File: src/rtl/prog_load_sequencer.sv
// rtl/prog_load_sequencer.sv - streams a program image into ROM, then runs the CPU until halt or timeout
// Every output is a register; state transitions set the outputs that the next state presents.
module prog_load_sequencer #(
  parameter int ROM_DEPTH    = 256,
  parameter int HALT_REPEATS = 2
) (
  input  logic        clk,
  input  logic        reset,
  input  logic        cmd_start,
  input  logic [7:0]  cmd_base,
  input  logic [15:0] max_cycles,
  input  logic        s_valid,
  input  logic [7:0]  s_data,
  input  logic        s_last,
  output logic        s_ready,
  output logic        rom_we,
  output logic [7:0]  rom_addr,
  output logic [7:0]  rom_wdata,
  output logic        cpu_run,
  output logic        pc_load,
  output logic [7:0]  pc_value,
  input  logic        ifetch,
  input  logic [7:0]  cpu_pc,
  output logic        busy,
  output logic        done,
  output logic        halted,
  output logic        timeout,
  output logic        overflow,
  output logic [8:0]  byte_count,
  output logic [15:0] run_cycles
);

  localparam int RW = $clog2(HALT_REPEATS + 1);
  localparam logic [RW-1:0] HALT_N = RW'(HALT_REPEATS);

  typedef enum logic [2:0] {IDLE, LOAD, ARM, RUN, DONE} state_t;

  state_t        state;
  logic [7:0]    base;
  logic [7:0]    addr;
  logic [15:0]   max_cyc;
  logic [7:0]    prev_pc;
  logic          have_prev;
  logic [RW-1:0] rep;

  logic          hs;
  logic [15:0]   run_next;
  logic [RW-1:0] rep_next;
  logic          halt_hit;
  logic          time_hit;

  always_comb begin
    hs       = s_valid & s_ready;
    run_next = (run_cycles == 16'hFFFF) ? run_cycles : run_cycles + 16'd1;
    // The first fetch of a run has no predecessor, so it never counts as a repeat.
    rep_next = (have_prev && (cpu_pc == prev_pc)) ? rep + RW'(1) : '0;
    halt_hit = ifetch && (rep_next == HALT_N);
    time_hit = (max_cyc != 16'd0) && (run_next == max_cyc);
  end

  always_ff @(posedge clk) begin
    if (reset) begin
      state      <= IDLE;
      base       <= '0;
      addr       <= '0;
      max_cyc    <= '0;
      prev_pc    <= '0;
      have_prev  <= 1'b0;
      rep        <= '0;
      s_ready    <= 1'b0;
      rom_we     <= 1'b0;
      rom_addr   <= '0;
      rom_wdata  <= '0;
      cpu_run    <= 1'b0;
      pc_load    <= 1'b0;
      pc_value   <= '0;
      busy       <= 1'b0;
      done       <= 1'b0;
      halted     <= 1'b0;
      timeout    <= 1'b0;
      overflow   <= 1'b0;
      byte_count <= '0;
      run_cycles <= '0;
    end else begin
      rom_we  <= 1'b0;
      pc_load <= 1'b0;
      case (state)
        IDLE, DONE: begin
          if (cmd_start) begin
            state      <= LOAD;
            base       <= cmd_base;
            addr       <= cmd_base;
            max_cyc    <= max_cycles;
            byte_count <= '0;
            run_cycles <= '0;
            halted     <= 1'b0;
            timeout    <= 1'b0;
            overflow   <= 1'b0;
            done       <= 1'b0;
            busy       <= 1'b1;
            s_ready    <= 1'b1;
            cpu_run    <= 1'b0;
          end
        end
        LOAD: begin
          if (hs) begin
            rom_we     <= 1'b1;
            rom_addr   <= addr;
            rom_wdata  <= s_data;
            addr       <= addr + 8'd1;
            byte_count <= byte_count + 9'd1;
            if (s_last) begin
              state    <= ARM;
              s_ready  <= 1'b0;
              pc_load  <= 1'b1;
              pc_value <= base;
            end else if (byte_count == 9'(ROM_DEPTH - 1)) begin
              // Image filled the ROM without a last marker: the CPU is never released.
              state    <= DONE;
              s_ready  <= 1'b0;
              overflow <= 1'b1;
              busy     <= 1'b0;
              done     <= 1'b1;
            end
          end
        end
        ARM: begin
          state     <= RUN;
          cpu_run   <= 1'b1;
          have_prev <= 1'b0;
          rep       <= '0;
        end
        RUN: begin
          run_cycles <= run_next;
          if (ifetch) begin
            prev_pc   <= cpu_pc;
            have_prev <= 1'b1;
            rep       <= rep_next;
          end
          if (halt_hit || time_hit) begin
            state   <= DONE;
            cpu_run <= 1'b0;
            busy    <= 1'b0;
            done    <= 1'b1;
            halted  <= halt_hit;
            timeout <= ~halt_hit;
          end
        end
        default: state <= IDLE;
      endcase
    end
  end

endmodule

File: config.mk
export PLATFORM = asap7
export DESIGN_NAME = prog_load_sequencer
export DESIGN_NICKNAME = d
export VERILOG_FILES = /design/src/rtl/prog_load_sequencer.sv
export SDC_FILE = /design/constraint.sdc
export NUM_CORES = 1
export LEC_CHECK = 0
export BUFFER_PORTS_ARGS = -buffer_cell BUFx2_ASAP7_75t_R
export CORE_MARGIN = 0.5
export CORE_UTILIZATION = 45
export CORNER = BC
export CTS_BUF_LIST = BUFx4_ASAP7_75t_R BUFx8_ASAP7_75t_R
export CTS_CLUSTER_DIAMETER = 10
export CTS_CLUSTER_SIZE = 28
export DETAILED_ROUTE_END_ITERATION = 8
export MAX_ROUTING_LAYER = M5
export PLACE_DENSITY = 0.8
export SYNTH_ARGS = -nofsm -noshare
export SYNTH_HDL_FRONTEND = slang
export SYNTH_SLANG_ARGS = --single-unit
File: constraint.sdc
# times in ps, capacitances in fF
create_clock -name clk -period 562 [get_ports clk]
set_clock_uncertainty 5 [all_clocks]
set_input_delay 28.1 -clock clk [delete_from_list [all_inputs] [get_ports clk]]
set_output_delay 28.1 -clock clk [all_outputs]
set_load 0.5 [all_outputs]
==> results of run 1 <==
-- registers in the layout (all words and copies together) (netlist names), 8 cells and up --
name and flops:
rom_addr 8, max_cyc 16, run_cycles 16, rom_wdata 8, byte_count 9, prev_pc 8, pc_value 8, addr 8
base 8
-- cells by family after synthesis --
| kind of cell | count (synthesis) | synth area share |
|---|---|---|
| and+or+nand+nor | 188 | 0.2249 |
| AOI/OAI and AO/OA | 176 | 0.2484 |
| buffers and inverters | 113 | 0.07889 |
| DFF | 104 | 0.3935 |
| xor gates and xnor gates | 26 | 0.05429 |
-- final timing paths --
check                              from  slack (ps)  depth (start not counted)                          to
max               state[0]$_SDFFE_PP0P_         210                          8  byte_count[3]$_SDFFE_PP0P_
min                         cmd_base[0]           1                          4        base[0]$_SDFFE_PP0P_
max reg2reg       state[0]$_SDFFE_PP0P_         210                          8  byte_count[3]$_SDFFE_PP0P_
min reg2reg  byte_count[8]$_SDFFE_PP0P_          31                          1  byte_count[8]$_SDFFE_PP0P_
-- critical path: stages (launching register included) --
cell and delay (ps):
DFFHQNx1 57, INVx1 25, AND3x1 84, NAND2x1 52, AND2x2 39, OR3x1 28
OR2x2 21, NAND2x1 8, AND3x1 18
-- stage by stage --
| stage | setup slack [ps] | area [sq um] | cells | power (mW) | hold slack, ps |
|---|---|---|---|---|---|
| floorplan | 255.5 | 77.07 | 607 | 0.3870 | 19.07 |
| global placement | 220.5 | 85.02 | 776 | 0.4034 | 29.91 |
| detailed placement | 214.5 | 85.02 | 776 | 0.4046 | 30.22 |
| CTS | 214.5 | 89.52 | 832 | 0.5538 | 0.8347 |
| global route | 195.5 | 89.52 | 832 | 0.5658 | 0.2842 |
| finish | 209.9 | 89.52 | 832 | 0.5521 | 1.116 |
-- where the power goes --
part | switching [mW] | internal (mW)
Clock | 0.0954 | 0.0562
Combinational | 0.0450 | 0.0505
Sequential | 0.0120 | 0.293
Total | 0.152 | 0.400
-- routing by layer --
| metal | vias to the layer above | global-route usage |
|---|---|---|
| M5 | 0 | 0.02488 |
| M7 | - | - |
| M2 | 3145 | 0.2301 |
| M4 | 78 | 0.03040 |
| M1 | 2339 | - |
| M6 | 0 | - |
| M3 | 379 | 0.2096 |
-- cell usage in the layout (no fill, tap or decap), types with 2 or more instances in the layout --
master	Yosys	final
AND5x1	2	2
AND4x1	4	4
BUFx2	28	143
AO21x1	46	46
NAND2x1	62	62
AND3x1	16	16
DFFHQNx1	104	104
AOI21x1	11	11
OA21x2	19	19
INVx1	81	81
AO22x1	6	6
BUFx3	1	2
OR5x1	9	9
OAI21x1	18	18
XNOR2x2	18	18
OR4x1	12	12
OR2x2	13	13
INVx3	0	2
AND2x2	20	20
XOR2x2	7	7
NOR2x1	21	21
AO221x1	2	2
AO32x1	12	12
OA211x2	60	60
BUFx4	0	12
OR3x1	23	23
-- final cells by class --
class	count	area share
Timing Repair Buffer	145	0.1184
Sequential cell	104	0.3388
Multi-Input combinational cell	390	0.4542
Clock buffer	12	0.01368
Inverter	81	0.03958
Clock inverter	4	0.004072
Tap cell	96	0.03127
==> impl_metrics.json, run 1 <==
{
  "cts_tree": "built",
  "fin_util": 0.5308,
  "cap_violations": 0,
  "detail-route-antenna-nets": 0,
  "cts.sinks": 104,
  "ys_types": 35,
  "syn_inst": 607,
  "required_ps": 599,
  "grt.overflow.total": 0,
  "numCtsBuffers": 9,
  "clockBufferDepth": 2,
  "ys.warnings.count": 1,
  "vias": 5941,
  "m3_length_microns": 810,
  "min_period_ps": 352.1,
  "syn_to_final_growth_pct": 16.16,
  "syn_area_sq_um": 77.07,
  "power_density_nw_per_um2": 6167,
  "place.gp.congestion": 0.6716,
  "start_util": 0.4570,
  "rsz0062_at_grt": "no",
  "remaining_drc_errors": 0,
  "ir_drop_v": 0.001705,
  "dp.final_hpwl_mm": 1.188,
  "ios": 104,
  "fillCellCount": 856,
  "grt_max_degree": 54,
  "wl_m4_microns": 160,
  "portBuffers": 103,
  "cts_resized": 0,
  "outcome": "completed",
  "yosysTopAreaCell": "DFFHQNx1",
  "synth_seq_cells": 104,
  "drive_above_1_share": 0.4103,
  "syn_nets": 653,
  "wirelength_mm": 1.632,
  "crit_fanout": 27,
  "first_pass_iters": 4,
  "dr.max_layer_used": "M5",
  "post_drt_wl_per_cell_microns": 1.962,
  "cts-root-buf": "BUFx4",
  "h-tree-depth": 3,
  "cts-hold-fix-buffers": 40,
  "yosys.area.top_type_share": 0.3935,
  "startpoint_type": "register",
  "insertion_delay_ps": 51,
  "maxSlewViolCount": 0,
  "die_area_sq_um": 198.4,
  "tightest_slew_ps": 238.9,
  "viasPerCell": 7.141,
  "multiInputGateArea_sq_um": 40.66,
  "end_kind": "register",
  "avgSynthCellArea_sq_um": 0.1270,
  "cp.arrival_ps": 390,
  "nets": 777,
  "die_y_microns": 14.09,
  "synth_most_common_cell": "DFFHQNx1",
  "synthArstFlopShare": 0,
  "num_rows": 48,
  "hold_violations": 0,
  "slew_headroom": 0.2535,
  "die_w_microns": 14.09,
  "synthTopCellsByArea": "DFFHQNx1 39%, OA211x2 9.1%, NAND2x1 7.0%",
  "grt_pass1_vias": 5600,
  "fin_setup_tns_ps": 0,
  "p_leak_nw": 57.91,
  "clk_pin_slew_ps": 23,
  "grt_pass1_wl_mm": 2.601,
  "cts_setup_buffers": 0,
  "core-area_sq_um": 168.7,
  "critical_path_class": "reg2reg",
  "diodes": 0,
  "wl_m2_microns": 599,
  "fmax_ghz": 2.840,
  "setup_viol": 0,
  "hold_path_class": "in2reg",
  "synth_common_cells": "104 x DFFHQNx1, 81 x INVx1, 62 x NAND2x1",
  "track_usage": 0.1325,
  "finalCritPeriodShare": 0.6265,
  "synth_ff_type": "DFFHQNx1",
  "seq_area_frac_synth": 0.3935,
  "seq_area_sq_um": 30.33,
  "first_iter_violations": 162
}
(Power assumes the default switching activity.)
==> run 2, diff against run 1 <==
clock period = 340 ps   (was 562 ps; I/O delays follow)
==> impl_metrics.json, run 2 (same netlist as run 1, synthesis figures left out) <==
{
  "nets": 831,
  "place.gp.congestion": 0.6615,
  "hold_path_class": "in2reg",
  "power.internal_mw": 0.6526,
  "remaining_drc_errors": 0,
  "finalCritPeriodShare": 0.9363,
  "cts_tree": "built",
  "m3_usage": 0.2219,
  "critical_path.cell_chain": "OR4x1 > NOR2x1 > OA21x2 > XNOR2x2 > OR4x1 > OR5x1 > OA21x2 > OR2x2 > AOI21x1",
  "final_cell_mix": "189 x BUFx2, 104 x DFFHQNx1, 81 x INVx1",
  "fmax_ghz": 3.141,
  "ios": 104,
  "clockPowerShare": 0.263,
  "ir_drop_v": 0.003387,
  "max_stage_delay_ps": 49,
  "cts_resized": 0,
  "setup_viol": 0,
  "critical_path_class": "reg2reg",
  "cts.sinks": 104,
  "post_drt_wl_per_cell_microns": 1.916,
  "die_y_microns": 14.09,
  "power_density_nw_per_um2": 9767,
  "vias": 6181,
  "h-tree-depth": 3,
  "track_usage": 0.1383,
  "fin_util": 0.5552,
  "insertion_delay_ps": 52,
  "grt_max_degree": 40,
  "first_iter_violations": 209,
  "portBuffers": 103,
  "swShare": 0.2865,
  "p_comb_frac": 0.186,
  "fin_setup_tns_ps": 0,
  "end_kind": "register",
  "required_ps": 373,
  "hold_violations": 0,
  "reg_top3": "max_cyc: 16 flops, run_cycles: 16 flops, byte_count: 9 flops",
  "critical_path.top_delay_family": "simple AND/OR/NAND/NOR gates",
  "die_w_microns": 14.09,
  "diodes": 0,
  "syn_to_final_growth_pct": 21.51,
  "crit_buf_inv": 0,
  "viasPerCell": 6.984,
  "cp.arrival_ps": 351,
  "worst_path_max_delay_cell": "DFFHQNx1",
  "cts-root-buf": "BUFx4",
  "use_m4": 0.02493,
  "die_area_sq_um": 198.4,
  "grt_pass1_wl_mm": 2.728,
  "cts-hold-fix-buffers": 85,
  "grt_pass1_vias": 5866,
  "numCtsBuffers": 9,
  "crit_fanout": 12,
  "min_period_ps": 318.4,
  "num_rows": 48,
  "maxSlewViolCount": 0,
  "p_sw_mw": 0.2620,
  "gr-usage-m2": 0.2381,
  "drive_above_1_share": 0.4499,
  "outcome": "completed",
  "p_leak_nw": 60.85,
  "start_util": 0.4570,
  "startpoint_type": "register",
  "cap_violations": 0,
  "detail-route-antenna-nets": 0,
  "clk_pin_slew_ps": 23,
  "clockBufferDepth": 2,
  "grt.overflow.total": 0,
  "wirelength_mm": 1.696,
  "final_common_cell": "BUFx2",
  "first_pass_iters": 4,
  "grt_busiest_layer": "M2",
  "dp.final_hpwl_mm": 1.226,
  "cts_setup_buffers": 0,
  "core-area_sq_um": 168.7,
  "power_frac_seq": 0.551,
  "slew_headroom": 0.6625,
  "rsz0062_at_grt": "no",
  "tightest_slew_ps": 108.0
}
==> run 2: cell types whose count changed in the layout (fill, tap and decap cells not counted) <==
cell	previous run	this run
BUFx3	2	10
INVx3	2	1
BUFx4	12	9
INVx2	0	2
INVx6	1	2
CKINVDCx5p33	0	1
BUFx2	143	189
INVx5	1	0
==> run 2: worst paths after layout <==
| check | start | endpoint | slack, ps | cells past startpoint |
|---|---|---|---|---|
| setup / recovery | run_cycles[11]$_SDFFE_PP0P_ | state[2]$_SDFFE_PP0P_ | 22 | 9 |
| hold / removal | s_data[6] | rom_wdata[6]$_SDFFE_PP0P_ | 3 | 4 |
| setup reg to reg | run_cycles[11]$_SDFFE_PP0P_ | state[2]$_SDFFE_PP0P_ | 22 | 9 |
| hold reg to reg | byte_count[8]$_SDFFE_PP0P_ | byte_count[8]$_SDFFE_PP0P_ | 32 | 1 |
==> run 2: worst register-to-register path, stage delays in order, from the launching register on <==
cell and delay, ps:
DFFHQNx1 49, OR4x1 37, NOR2x1 36, OA21x2 30
XNOR2x2 25, OR4x1 25, OR5x1 38, OA21x2 28
OR2x2 25, AOI21x1 9
==> run 2: layout make-up <==
class	count	area (sq um)
Inverter	81	3.543
Multi-Input combinational cell	390	40.66
Timing Repair Buffer	199	14.65
Sequential cell	104	30.33
Fill cell	844	75.01
Tap cell	96	2.799
Clock buffer	9	0.9185
Clock inverter	6	0.7436
==> run 2: power by group through the flow <==
stage | sequential [mW] | clock (mW) | combinational, mW
final | 0.504 | 0.240 | 0.170
after global routing | 0.505 | 0.256 | 0.178
after CTS | 0.504 | 0.243 | 0.169
after detailed placement | 0.522 | 0 | 0.147
after global placement | 0.522 | 0 | 0.145
after floorplan | 0.519 | 0 | 0.121
==> run 2: metrics by stage <==
stage	hold WS, ps	power, mW	std cells	setup slack, ps	cell area (sq um)
final	3.188	0.9147	885	21.64	93.65
after global routing	0.6024	0.9391	885	16.31	93.65
after CTS	0.09674	0.9159	884	25.84	93.57
after detailed placement	25.58	0.6690	784	22.54	85.72
after global placement	25.67	0.6670	784	27.52	85.72
after floorplan	7.971	0.6397	607	33.48	77.07
==> run 2: routing by layer <==
metal	wire length [microns]	vias to the layer above	share of wire
M3	858	421	0.51
M6	0	0	0
M7	0	-	0
M4	145	83	0.085
M1	-	2446	-
M5	70	0	0.041
M2	621	3231	0.37
==> run 3, diff against run 2 <==
CTS_BUF_LIST = BUFx16f_ASAP7_75t_R   (was BUFx4_ASAP7_75t_R BUFx8_ASAP7_75t_R)
HOLD_SLACK_MARGIN = 5.0   (was default)
==> impl_metrics.json, run 3 (same netlist as run 1, synthesis figures left out) <==
{
  "dr.max_layer_used": "M5",
  "viasPerCell": 7.081,
  "die_area_sq_um": 198.4,
  "power_frac_seq": 0.454,
  "m3_length_microns": 864,
  "core-area_sq_um": 168.7,
  "syn_to_final_growth_pct": 22.17,
  "fillCellCount": 810,
  "cp.arrival_ps": 340,
  "worst_path_max_delay_cell": "DFFHQNx1",
  "critical_path.cell_chain": "OR4x1 > NOR2x1 > OA21x2 > XNOR2x2 > OR4x1 > OR5x1 > OA21x2 > OR2x2 > AOI21x1",
  "reg_top3": "max_cyc: 16 flops, run_cycles: 16 flops, byte_count: 9 flops",
  "final_common_cell": "BUFx2",
  "wl_m2_microns": 614,
  "seq_area_sq_um": 30.33,
  "r2r_cells": 9,
  "h-tree-depth": 3,
  "worstReg2RegStart": "run_cycles[11]$_SDFFE_PP0P_",
  "tightest_slew_ps": 109.3,
  "post_drt_wl_per_cell_microns": 1.977,
  "cts.sinks": 104,
  "power_density_nw_per_um2": 11900,
  "hp-start": "cmd_base[5]",
  "grt_pass1_vias": 5687,
  "crit_start": "run_cycles[11]$_SDFFE_PP0P_",
  "ir_drop_v": 0.004079,
  "min_path_cells": 3,
  "first_iter_violations": 189,
  "detail-route-antenna-nets": 0,
  "grt_pass1_wl_mm": 2.661,
  "startpoint_type": "register",
  "ios": 104,
  "dp.cells": 784,
  "hold_path_class": "in2reg",
  "clk_pin_slew_ps": 12,
  "clockBufferDepth": 2,
  "first_pass_iters": 4,
  "power.internal_mw": 0.8296,
  "swShare": 0.2596,
  "numCtsBuffers": 9,
  "place.gp.congestion": 0.6615,
  "min_period_ps": 321.0,
  "grt_max_degree": 40,
  "insertion_delay_ps": 41,
  "cts-root-buf": "BUFx16f",
  "dp.final_hpwl_mm": 1.226,
  "crit_buf_inv": 0,
  "wirelength_mm": 1.710,
  "rsz0062_at_grt": "no",
  "end_kind": "register",
  "critical_path.top_delay_family": "simple AND/OR/NAND/NOR gates",
  "remaining_drc_errors": 0,
  "final_cell_mix": "169 x BUFx2, 104 x DFFHQNx1, 81 x INVx1",
  "crit_cells": 9,
  "die_y_microns": 14.09,
  "die_w_microns": 14.09,
  "wl_m4_microns": 157,
  "multiInputGateArea_sq_um": 40.66,
  "start_util": 0.4570,
  "fmax_ghz": 3.115,
  "nets": 811,
  "p_comb_frac": 0.148,
  "vias": 6125,
  "drive_above_1_share": 0.4356,
  "slew_headroom": 0.6584,
  "max_stage_delay_ps": 46,
  "stdcell_area_sq_um": 94.16,
  "critical_path_class": "reg2reg",
  "maxSlewViolCount": 0,
  "cap_violations": 0,
  "num_rows": 48,
  "clockPowerShare": 0.398,
  "portBuffers": 103,
  "fin_setup_tns_ps": 0,
  "setup_viol": 0,
  "diodes": 0,
  "crit_fanout": 12,
  "place_area_sq_um": 85.72,
  "p_sw_mw": 0.2909,
  "outcome": "completed",
  "stdcell_count": 865,
  "required_ps": 359,
  "cts_tree": "built",
  "grt.overflow.total": 0,
  "p_leak_nw": 62.18,
  "finalCritPeriodShare": 0.9441,
  "hold_violations": 0,
  "track_usage": 0.1365
}
run 3: cell count changes in the layout (fill, tap and decap cells not counted), sizes merged:
cell	before	now
BUF	208	188
run 3: final cells by class:
class / count / area share
clock buffers: 9 / 0.03066
clock inverters: 6 / 0.007897
inverters: 81 / 0.03763
multi-input cells: 390 / 0.4319
flip-flops and latches: 104 / 0.3221
well taps: 96 / 0.02973
repair buffers: 179 / 0.1401
run 3: stage by stage:
step	total power [mW]	worst slack [ps]	util	hold slack, ps
final	1.121	19.02	0.5583	6.485
after global routing	1.145	14.84	0.5583	5.590
after CTS	1.118	25.87	0.5492	5.001
after detailed placement	0.6690	22.54	0.5082	25.58
after global placement	0.6670	27.52	0.5082	25.67
after floorplan	0.6397	33.48	-	7.971
run 3: routing by layer:
layer,vias to the layer above,global-route usage
M7,-,-
M6,0,-
M5,0,0.03248
M4,77,0.02959
M3,405,0.2155
M2,3237,0.2332
M1,2406,-
run 3: final timing paths:
path / endpoint / slack [ps]
setup / recovery: state[2]$_SDFFE_PP0P_ / 19
hold / removal: base[5]$_SDFFE_PP0P_ / 6
setup reg to reg: state[2]$_SDFFE_PP0P_ / 19
hold reg to reg: byte_count[8]$_SDFFE_PP0P_ / 31
run 3: timing repair:
item | in CTS | in global routing
hold endpoints to repair | 42 | 21
hold buffers | 45 | 21
resized for setup | 0 | 0
setup buffers | 0 | 0
run 3: tightest hold or removal path, delay by kind of cell:
family	cells	cell delay, ps
AO/OA/AOI/OAI	1	21
buffers and inverters	2	23
run 3: power groups by stage:
stage                     sequential, mW  clock (mW)  combinational (mW)
final                              0.509       0.446               0.165
after global routing               0.510       0.462               0.173
after CTS                          0.510       0.449               0.159
after detailed placement           0.522           0               0.147
after global placement             0.522           0               0.145
after floorplan                    0.519           0               0.121
